**src/rtl/cu_pkg.sv**
```systemverilog
// Shared definitions for the hardwired control unit: opcode map, FSM state,
// step numbers, IR field positions and the instruction-class decode.
package cu_pkg;

  localparam int IR_W      = 32;
  localparam int OP_W      = 5;
  localparam int RF_W      = 4;
  localparam int IR_OP_LSB = 27;
  localparam int IR_RA_LSB = 23;
  localparam int IR_RB_LSB = 19;
  localparam int IR_RC_LSB = 15;

  localparam logic [OP_W-1:0] OP_LD   = 5'b00000;
  localparam logic [OP_W-1:0] OP_LDI  = 5'b00001;
  localparam logic [OP_W-1:0] OP_ST   = 5'b00010;
  localparam logic [OP_W-1:0] OP_ADD  = 5'b00011;
  localparam logic [OP_W-1:0] OP_SUB  = 5'b00100;
  localparam logic [OP_W-1:0] OP_AND  = 5'b00101;
  localparam logic [OP_W-1:0] OP_OR   = 5'b00110;
  localparam logic [OP_W-1:0] OP_SHR  = 5'b00111;
  localparam logic [OP_W-1:0] OP_SHL  = 5'b01000;
  localparam logic [OP_W-1:0] OP_ROR  = 5'b01001;
  localparam logic [OP_W-1:0] OP_ROL  = 5'b01010;
  localparam logic [OP_W-1:0] OP_ADDI = 5'b01011;
  localparam logic [OP_W-1:0] OP_ANDI = 5'b01100;
  localparam logic [OP_W-1:0] OP_ORI  = 5'b01101;
  localparam logic [OP_W-1:0] OP_MUL  = 5'b01110;
  localparam logic [OP_W-1:0] OP_DIV  = 5'b01111;
  localparam logic [OP_W-1:0] OP_NEG  = 5'b10000;
  localparam logic [OP_W-1:0] OP_NOT  = 5'b10001;
  localparam logic [OP_W-1:0] OP_IN   = 5'b10101;
  localparam logic [OP_W-1:0] OP_OUT  = 5'b10110;
  localparam logic [OP_W-1:0] OP_MFHI = 5'b10111;
  localparam logic [OP_W-1:0] OP_MFLO = 5'b11000;
  localparam logic [OP_W-1:0] OP_NOP  = 5'b11001;
  localparam logic [OP_W-1:0] OP_HALT = 5'b11010;

  localparam logic [2:0] T0 = 3'd0;
  localparam logic [2:0] T1 = 3'd1;
  localparam logic [2:0] T2 = 3'd2;
  localparam logic [2:0] T3 = 3'd3;
  localparam logic [2:0] T4 = 3'd4;
  localparam logic [2:0] T5 = 3'd5;
  localparam logic [2:0] T6 = 3'd6;
  localparam logic [2:0] T7 = 3'd7;

  typedef enum logic [1:0] {
    ST_RESET,
    ST_FETCH,
    ST_EXEC,
    ST_HALT
  } state_t;

  typedef enum logic [3:0] {
    CL_NONE,
    CL_RR,
    CL_UNARY,
    CL_IMM,
    CL_LDI,
    CL_LD,
    CL_ST,
    CL_MULDIV,
    CL_MFHI,
    CL_MFLO,
    CL_IN,
    CL_OUT,
    CL_HALT
  } op_class_t;

  // nop and every unassigned opcode fall through to CL_NONE
  function automatic op_class_t op_class(input logic [OP_W-1:0] op);
    case (op)
      OP_ADD, OP_SUB, OP_AND, OP_OR,
      OP_SHR, OP_SHL, OP_ROR, OP_ROL: return CL_RR;
      OP_NEG, OP_NOT:                 return CL_UNARY;
      OP_ADDI, OP_ANDI, OP_ORI:       return CL_IMM;
      OP_LDI:                         return CL_LDI;
      OP_LD:                          return CL_LD;
      OP_ST:                          return CL_ST;
      OP_MUL, OP_DIV:                 return CL_MULDIV;
      OP_MFHI:                        return CL_MFHI;
      OP_MFLO:                        return CL_MFLO;
      OP_IN:                          return CL_IN;
      OP_OUT:                         return CL_OUT;
      OP_HALT:                        return CL_HALT;
      default:                        return CL_NONE;
    endcase
  endfunction

endpackage

```
**src/rtl/reg_select_decode.sv**
```systemverilog
// Turns the chosen IR register field into one-hot register in/out enables.
// Purely combinational, zero latency, no backpressure.
module reg_select_decode
  import cu_pkg::*;
#(
  parameter int NREG = 16
) (
  input  logic [RF_W-1:0] Ra,
  input  logic [RF_W-1:0] Rb,
  input  logic [RF_W-1:0] Rc,
  input  logic            Gra,
  input  logic            Grb,
  input  logic            Grc,
  input  logic            Rin,
  input  logic            Rout,
  output logic [NREG-1:0] reg_in,
  output logic [NREG-1:0] reg_out
);

  logic [RF_W-1:0] sel;
  logic            any_g;
  logic [NREG-1:0] onehot;

  always_comb begin
    sel = '0;
    if (Gra)      sel = Ra;
    else if (Grb) sel = Rb;
    else if (Grc) sel = Rc;
  end

  assign any_g   = Gra | Grb | Grc;
  assign onehot  = NREG'(1) << sel;
  assign reg_in  = (Rin  && any_g) ? onehot : '0;
  assign reg_out = (Rout && any_g) ? onehot : '0;

endmodule

```
**src/rtl/control_sequencer.sv**
```systemverilog
// Hardwired fetch/decode/execute control unit; strobes decode combinationally from state+step+IR.
// Fetch 3 cycles, execute 1-5 cycles; T1, ld T6 and st T7 stall until mem_ready.
module control_sequencer
  import cu_pkg::*;
#(
  parameter int OPW  = 5,
  parameter int NREG = 16
) (
  input  logic            clock,
  input  logic            clear,
  input  logic [IR_W-1:0] ir,
  input  logic            mem_ready,
  output logic [NREG-1:0] reg_in,
  output logic [NREG-1:0] reg_out,
  output logic            IRin,
  output logic            PCin,
  output logic            RYin,
  output logic            RZin,
  output logic            MARin,
  output logic            MDRin,
  output logic            HIin,
  output logic            LOin,
  output logic            Outport_in,
  output logic            HIout,
  output logic            LOout,
  output logic            Zhi_out,
  output logic            Zlo_out,
  output logic            PCout,
  output logic            MDRout,
  output logic            Inport_out,
  output logic            Cout,
  output logic            IncPC,
  output logic            BAout,
  output logic            Mem_read,
  output logic            mem_write,
  output logic [OPW-1:0]  opcode,
  output logic            run
);

  state_t          state, state_nxt;
  logic [2:0]      step, step_nxt;
  logic [OP_W-1:0] op;
  logic [RF_W-1:0] ra, rb, rc;
  op_class_t       cls;
  logic            gra, grb, grc, rin, rout;
  logic            fin, mem_wait;
  logic            unused_ir_bits;

  assign op  = ir[IR_OP_LSB +: OP_W];
  assign ra  = ir[IR_RA_LSB +: RF_W];
  assign rb  = ir[IR_RB_LSB +: RF_W];
  assign rc  = ir[IR_RC_LSB +: RF_W];
  assign cls = op_class(op);
  assign unused_ir_bits = ^ir[IR_RC_LSB-1:0];

  always_ff @(posedge clock or negedge clear) begin
    if (!clear) begin
      state <= ST_RESET;
      step  <= T0;
    end else begin
      state <= state_nxt;
      step  <= step_nxt;
    end
  end

  always_comb begin
    state_nxt  = state;
    step_nxt   = step;
    IRin       = 1'b0;
    PCin       = 1'b0;
    RYin       = 1'b0;
    RZin       = 1'b0;
    MARin      = 1'b0;
    MDRin      = 1'b0;
    HIin       = 1'b0;
    LOin       = 1'b0;
    Outport_in = 1'b0;
    HIout      = 1'b0;
    LOout      = 1'b0;
    Zhi_out    = 1'b0;
    Zlo_out    = 1'b0;
    PCout      = 1'b0;
    MDRout     = 1'b0;
    Inport_out = 1'b0;
    Cout       = 1'b0;
    IncPC      = 1'b0;
    BAout      = 1'b0;
    Mem_read   = 1'b0;
    mem_write  = 1'b0;
    opcode     = '0;
    run        = 1'b0;
    gra        = 1'b0;
    grb        = 1'b0;
    grc        = 1'b0;
    rin        = 1'b0;
    rout       = 1'b0;
    fin        = 1'b0;
    mem_wait   = 1'b0;

    unique case (state)
      ST_RESET: begin
        state_nxt = ST_FETCH;
        step_nxt  = T0;
      end

      ST_FETCH: begin
        run = 1'b1;
        case (step)
          T0: begin
            PCout    = 1'b1;
            MARin    = 1'b1;
            IncPC    = 1'b1;
            RZin     = 1'b1;
            step_nxt = T1;
          end
          T1: begin
            Zlo_out  = 1'b1;
            PCin     = 1'b1;
            Mem_read = 1'b1;
            MDRin    = 1'b1;
            if (mem_ready) step_nxt = T2;
          end
          default: begin
            MDRout    = 1'b1;
            IRin      = 1'b1;
            state_nxt = ST_EXEC;
            step_nxt  = T3;
          end
        endcase
      end

      ST_EXEC: begin
        run      = 1'b1;
        step_nxt = step + 3'd1;
        // ld/ldi/st use the ALU only for base+offset address arithmetic
        if (cls == CL_LD || cls == CL_LDI || cls == CL_ST) opcode = OPW'(OP_ADD);
        else                                               opcode = OPW'(op);

        case (step)
          T3: begin
            case (cls)
              CL_RR, CL_UNARY, CL_IMM: begin
                grb = 1'b1; rout = 1'b1; RYin = 1'b1;
              end
              CL_LDI, CL_LD, CL_ST: begin
                grb = 1'b1; rout = 1'b1; BAout = 1'b1; RYin = 1'b1;
              end
              CL_MULDIV: begin
                gra = 1'b1; rout = 1'b1; RYin = 1'b1;
              end
              CL_MFHI: begin
                HIout = 1'b1; gra = 1'b1; rin = 1'b1; fin = 1'b1;
              end
              CL_MFLO: begin
                LOout = 1'b1; gra = 1'b1; rin = 1'b1; fin = 1'b1;
              end
              CL_IN: begin
                Inport_out = 1'b1; gra = 1'b1; rin = 1'b1; fin = 1'b1;
              end
              CL_OUT: begin
                gra = 1'b1; rout = 1'b1; Outport_in = 1'b1; fin = 1'b1;
              end
              CL_HALT: begin
                state_nxt = ST_HALT;
                step_nxt  = T0;
              end
              default: fin = 1'b1;
            endcase
          end

          T4: begin
            case (cls)
              CL_RR: begin
                grc = 1'b1; rout = 1'b1; RZin = 1'b1;
              end
              CL_UNARY, CL_MULDIV: begin
                grb = 1'b1; rout = 1'b1; RZin = 1'b1;
              end
              CL_IMM, CL_LDI, CL_LD, CL_ST: begin
                Cout = 1'b1; RZin = 1'b1;
              end
              default: fin = 1'b1;
            endcase
          end

          T5: begin
            case (cls)
              CL_RR, CL_UNARY, CL_IMM, CL_LDI: begin
                Zlo_out = 1'b1; gra = 1'b1; rin = 1'b1; fin = 1'b1;
              end
              CL_LD, CL_ST: begin
                Zlo_out = 1'b1; MARin = 1'b1;
              end
              CL_MULDIV: begin
                Zlo_out = 1'b1; LOin = 1'b1;
              end
              default: fin = 1'b1;
            endcase
          end

          T6: begin
            case (cls)
              CL_LD: begin
                Mem_read = 1'b1; MDRin = 1'b1; mem_wait = 1'b1;
              end
              CL_ST: begin
                gra = 1'b1; rout = 1'b1; MDRin = 1'b1;
              end
              CL_MULDIV: begin
                Zhi_out = 1'b1; HIin = 1'b1; fin = 1'b1;
              end
              default: fin = 1'b1;
            endcase
          end

          default: begin
            case (cls)
              CL_LD: begin
                MDRout = 1'b1; gra = 1'b1; rin = 1'b1; fin = 1'b1;
              end
              CL_ST: begin
                mem_write = 1'b1; mem_wait = 1'b1; fin = mem_ready;
              end
              default: fin = 1'b1;
            endcase
          end
        endcase

        if (fin) begin
          state_nxt = ST_FETCH;
          step_nxt  = T0;
        end else if (mem_wait && !mem_ready) begin
          step_nxt = step;
        end
      end

      ST_HALT: begin
        state_nxt = ST_HALT;
      end
    endcase
  end

  reg_select_decode #(
    .NREG (NREG)
  ) u_reg_select_decode (
    .Ra      (ra),
    .Rb      (rb),
    .Rc      (rc),
    .Gra     (gra),
    .Grb     (grb),
    .Grc     (grc),
    .Rin     (rin),
    .Rout    (rout),
    .reg_in  (reg_in),
    .reg_out (reg_out)
  );

endmodule

```
**config.mk**
```make
export PLATFORM = asap7
export DESIGN_NAME = control_sequencer
export DESIGN_NICKNAME = d
export VERILOG_FILES = /design/src/rtl/cu_pkg.sv /design/src/rtl/reg_select_decode.sv /design/src/rtl/control_sequencer.sv
export SDC_FILE = /design/constraint.sdc
export NUM_CORES = 1
export LEC_CHECK = 0
export BUFFER_PORTS_ARGS = -buffer_cell BUFx4_ASAP7_75t_R
export CAP_MARGIN = 20
export CORE_MARGIN = 1
export CORE_UTILIZATION = 43
export CORNER = WC
export DETAILED_ROUTE_END_ITERATION = 10
export PLACE_DENSITY = 0.79
export SYNTH_ARGS = -nofsm -noshare
export SYNTH_HDL_FRONTEND = slang
export SYNTH_SLANG_ARGS = --single-unit
```
**constraint.sdc**
```tcl
# times in ps, capacitances in fF
create_clock -name clock -period 595 [get_ports clock]
set_clock_uncertainty 10 [all_clocks]
set_input_delay 89.25 -clock clock [delete_from_list [all_inputs] [get_ports clock]]
set_output_delay 89.25 -clock clock [all_outputs]
set_load 1 [all_outputs]
```
==> run metrics, run 1 <==
final setup vio count=32; Antenna Diode Count=0; Avg Cell Area, Syn=0.105 µm²; Final ANT Viol Nets=0; Ports=between 90 and 100; FF+latch count, synth=5; synth warn=1; TritonCTS clock tree=built; Crit Path Class=reg -> out; core area=51.2 µm²; final worst-path cycle share=1.16; Starting Density=0.454; cts hold-fix bufs=0; synthesized instance count=between 200 and 250; Detailed Route Iter0 Violations=36; CTS clk-pin slew, worst paths=18 ps; placed cell count=392; Worst Path Arrival=591 ps; Post-DP HPWL=589 µm; placer congestion estimate=0.549; gr usage total=0.100; DRC=0; FMAX=approximately 1400 MHz; Tot Pwr=0.105 mW; P_leak=roughly 730 nW; CP max stage delay=121 ps; first-pass GRT wire length=1160 µm; FP Rows=26; GR Overflow Total=0; Slew Limit Fails=0; Max VDD drop=0.860 mV; crit path capture type=output pin; routed length per instance=1.84 µm; Final Instance Count excl. Fillers=401; Clock Latency Late Sink=between 50 and 60 ps; CP startpoint kind=flop; routed wire length=739 µm; Util after Layout=0.738; Die X=9.35 µm; die area=87.4 µm²; max cap viols=0; largest net degree at the start of global routing=14; sequential-to-total area share from yosys stat=0.0817; Via Count=2753; violated checks=negative setup slack; clock tree sinks=5; Hold Worst Slack=24.1 ps; RSZ-0062 raised after global routing=yes; CTS max path bufs=2; final hold violation count=0; I/O Buffers=78; Chip Height=9.35 µm; Slew Limit Headroom=0.675; synthesized area=23.2 µm²; worst slew pin tran=approximately 100 ps; worst hold path type=in -> async; post-synthesis cell type count=36; CP required=496 ps; outcome=complete, but fails checks; crit path time final=690 ps; crit path max fanout=8; share of cells above drive strength 1=0.599; CTS Buf Count=3; PD cells=approximately 2800 nW/µm²; H-tree depth=1; Setup WS post-layout=-95.3 ps; vias in the first global route=about 2400; area growth from synthesis to layout=62.8%; DR pass1 iterations=3; fin nets=385; vias per inst=6.87; slowest CP cell=DFFASRHQNx1; critical-path cell list=OR4x1, OR5x1, OAI22x1, AO211x2, AOI221x1, OR3x2, NOR2x1, BUFx4f; clk root buf=BUFx2
==> state kept, by name, summed over array words and instances (netlist names) <==
signal  count
step        3
state       2
==> timing repair <==
| action | CTS | global route |
|---|---|---|
| gates resized for setup | 45 | 16 |
| setup endpoints to repair | 32 | 32 |
| setup buffers | 2 | 3 |
| gates cloned | 0 | 0 |
| pin swaps | 17 | 16 |
==> worst max-delay path: cells and delay by family (launching register included) <==
| family | cells | cell delay, ps |
|---|---|---|
| buf+inv | 1 | 30 |
| simple gates | 4 | 246 |
| compound gates | 3 | 140 |
| flops | 1 | 121 |
==> where the power goes <==
part	total (mW)	leakage, nW	internal [mW]	switching, mW
logic	0.0818	712	0.0417	0.0394
registers	0.0146	12.6	0.0119	0.00275
clock network	0.00831	3.77	0.00523	0.00307
==> per-layer routing <==
metal,wire length (µm),GRT usage,vias up
M2,276,0.228,1465
M1,-,-,1055
M5,16,0.0147,0
M3,359,0.211,208
M7,0,0,-
M4,87,0.0277,25
M6,0,0,0
==> cell type report <==
type,count,area [µm²]
timing repair buffer,143,13.9
tap,52,1.52
fill,284,13.4
clock buffer,4,0.292
inverter,12,0.554
tie,5,0.219
multi-input combinational,180,19.5
sequential,5,1.90
==> per-stage QoR <==
stage | setup slack (ps) | cell area (µm²) | setup TNS, ps
6_report | -95.3 | 37.8 | -2799
5_1_grt | -110 | 37.8 | -3248
4_1_cts | -99.3 | 37.1 | -2848
3_5_place_dp | -69.0 | 35.6 | -1734
3_3_place_gp | -61.0 | 35.6 | -1529
2_1_floorplan | 1.26 | 23.5 | 0
==> synthesized netlist by cell type <==
master	instances	area, µm²
AND2x2	33	2.89
AND3x1	23	2.01
BUFx2	18	1.31
AO21x1	17	1.49
NOR2x1	15	1.31
NAND2x1	14	1.22
OR3x1	12	1.05
INVx1	11	0.481
AND4x1	7	0.714
AO221x1	6	0.875
AOI21x1	5	0.583
AOI221x1	5	1.02
DFFASRHQNx1	5	1.90
OA21x2	5	0.510
AND2x4	4	0.583
AND5x1	4	0.467
AO32x1	4	0.467
OR4x1	4	0.408
BUFx6f	3	0.437
NOR3x1	3	0.481
OR5x1	3	0.350
BUFx4f	2	0.233
OA22x2	2	0.292
OAI22x1	2	0.292
OR2x2	2	0.175
XNOR2x2	2	0.321
AND3x2	1	0.102
AND3x4	1	0.204
AO211x2	1	0.233
AO221x2	1	0.160
AO22x1	1	0.131
AO33x2	1	0.146
AOI22x1	1	0.146
INVx2	1	0.0583
OA211x2	1	0.117
TIEHIx1	1	0.0437
==> cells by family after synthesis <==
| family | synth area share |
|---|---|
| AO/OA/AOI/OAI | 0.278 |
| XOR/XNOR | 0.0138 |
| buffers and inverters | 0.109 |
| flip-flops | 0.0817 |
| other | 0.00188 |
| AND/OR/NAND/NOR | 0.516 |
==> layout by cell type, fill, tap and decap left out, drive strengths merged, types with 5 or more instances in the layout <==
master and count:
AND2 37, OR3 12, DFFASRHQN 5, AOI21 5, OA21 5, AOI221 5
AND4 7, NAND2 14, TIEHI 5, AND3 25, BUF 147, NOR2 15
AO221 7, INV 12, AO21 17
==> final timing paths <==
check / cells after the start / startpoint / to / slack, ps
setup / recovery: 8 / step[2] / reg_out[9] / -95
hold / removal: 1 / clear / state[0] / 24
setup reg to reg: 9 / step[2] / step[1] / 85
hold reg to reg: 3 / state[1] / state[0] / 160
max in group asynchronous: 1 / clear / step[1] / 536
min in group clock: 5 / mem_ready / step[0] / 139
Note: power is estimated with default switching activity, not from simulation.
==> inputs of run 2 (changes only) <==
Settings changed: HOLD_SLACK_MARGIN set to 8.0, TNS_END_PERCENT set to 1.
==> run metrics, run 2 (synthesis results as in run 1) <==
R2R setup slack=102 ps; CTS Buf Count=3; violated checks=negative setup slack; clock tree sinks=5; share of cells above drive strength 1=0.597; commonest cells after routing, fill and taps aside=BUFx4, BUFx2, AND2x2, AND3x1, AO21x1; sw frac=0.433; FMAX=1440 MHz; FP Rows=26; CP max stage delay=around 120 ps; cell area after layout=36.8 µm²; P_leak=between 600 and 700 nW; GR Overflow Total=0; routed wire length=between 700 and 800 µm; TritonCTS clock tree=built; RR Startpoint=step[2]; Crit Path Class=reg -> out; placer congestion estimate=0.549; worst reg2reg path endpoint=step[1]; gr usage total=0.0988; vias per inst=6.76; Clock Latency Late Sink=52 ps; final worst-path cycle share=1.17; Comb pwr share=0.778; Largest regs=step: 3 flops, state: 2 flops; CP startpoint kind=flop; Detailed Route Iter0 Violations=50; DRC=0; Max VDD drop=0.816 mV; CTS max path bufs=2; outcome=complete, but fails checks; PD cells=2810 nW/µm²; die area=a little under 90 µm²; max reg flops=3; final hold violation count=0; area post-placement=35.6 µm²; core area=just over 50 µm²; clk root buf=BUFx2; Worst Path Arrival=595 ps; crit path max fanout=8; Starting Density=0.454; max cap viols=0; Slew Limit Fails=0; Via Count=2698; worst hold path type=in -> async; first-pass GRT wire length=roughly 1100 µm; crit path capture type=output pin; clock power share=0.080; Hold Worst Slack=between 20 and 25 ps; Util after Layout=0.719; FILL cells=approximately 290; Slew Limit Headroom=0.687; CP required=496 ps; I/O Buffers=78; Antenna Diode Count=0; slowest CP cell=DFFASRHQNx1; cts hold-fix bufs=0; Ports=94; Setup WS post-layout=-99.3 ps; Switch Pwr=0.0448 mW; fin nets=roughly 380; area growth from synthesis to layout=58.5%; critical-path cell list=OR4x1, OR5x1, OAI22x1, AO211x2, AOI221x1, OR3x2, NOR2x1, BUFx4; Chip Height=roughly 9.3 µm; cells on worst reg2reg path=9; routed length per instance=approximately 1.8 µm; Die X=9.35 µm; Final ANT Viol Nets=0; Seq pwr share=0.141; vias in the first global route=2409; commonest non-fill, non-tap cell in the layout=BUFx4; Pint=0.0580 mW; largest reg by FF count=step; DR pass1 iterations=2; pre-CTS setup slack=-69.0 ps; largest net degree at the start of global routing=14; Post-DP HPWL=~600 µm; RSZ-0062 raised after global routing=yes; CTS clk-pin slew, worst paths=about 18 ps; crit path time final=694 ps; H-tree depth=1; worst slew pin tran=100 ps; final setup vio count=32
-- run 2: cell types whose count changed in the layout (fill, tap and decap cells not counted) --
cell	change
BUFx6f	-8
AND2x2	+8
AND2x4	-8
BUFx2	-2
BUFx4	+10
BUFx4f	-2
-- run 2: power groups by stage --
stage / Clock [mW] / Sequential, mW / Combinational, mW
floorplan: 0 / 0.0143 / 0.0533
global placement: 0 / 0.0147 / 0.0782
detailed placement: 0 / 0.0147 / 0.0789
CTS: 0.00832 / 0.0146 / 0.0795
global route: 0.00875 / 0.0148 / 0.0837
finish: 0.00833 / 0.0146 / 0.0805
-- run 2: worst max-delay path: cells and delay by family, from the launching register on --
kind | cells | cell delay [ps]
simple gates | 4 | 243
flops | 1 | 121
buf+inv | 1 | 37
compound gates | 3 | 141
-- run 2: through the flow --
| step | total power, mW | std cells | setup TNS (ps) |
|---|---|---|---|
| 3_5_place_dp | 0.0936 | 392 | -1734 |
| 2_1_floorplan | 0.0676 | 225 | 0 |
| 4_1_cts | 0.102 | 397 | -2931 |
| 6_report | 0.103 | 399 | -2908 |
| 3_3_place_gp | 0.0929 | 392 | -1529 |
| 5_1_grt | 0.107 | 399 | -3328 |
-- run 2: per-layer routing --
layer | global-route usage | routed length (µm) | part of all wire
M4 | 0.0244 | 84 | 0.12
M6 | 0 | 0 | 0
M3 | 0.204 | 340 | 0.48
M7 | 0 | 0 | 0
M2 | 0.231 | 268 | 0.38
M5 | 0.0147 | 16 | 0.023
-- run 2: worst max path at each step --
stage	from	slack, ps	endpoint
floorplan	step[1]	1	reg_in[0]
global placement	ir[31]	-61	reg_in[6]
detailed placement	ir[31]	-69	reg_in[6]
CTS	step[2]	-103	reg_out[1]
global route	step[2]	-116	reg_out[4]
finish	step[2]	-99	reg_out[6]
-- run 2: final cells by class --
| type | count | area (µm²) | area share |
|---|---|---|---|
| well taps | 52 | 1.52 | 0.0412 |
| multi-input cells | 180 | 19.0 | 0.516 |
| flip-flops and latches | 5 | 1.90 | 0.0515 |
| clock buffers | 4 | 0.292 | 0.00792 |
| inverters | 12 | 0.554 | 0.0151 |
| tie cells | 5 | 0.219 | 0.00594 |
| repair buffers | 141 | 13.3 | 0.362 |
-- run 2: timing repair --
| item | 4_1_cts | 5_1_grt |
|---|---|---|
| setup buffers | 1 | 2 |
| resized for setup | 21 | 14 |
| endpoints found under the setup margin | 32 | 32 |
| pin swaps | 13 | 17 |
| cloned | 0 | 0 |
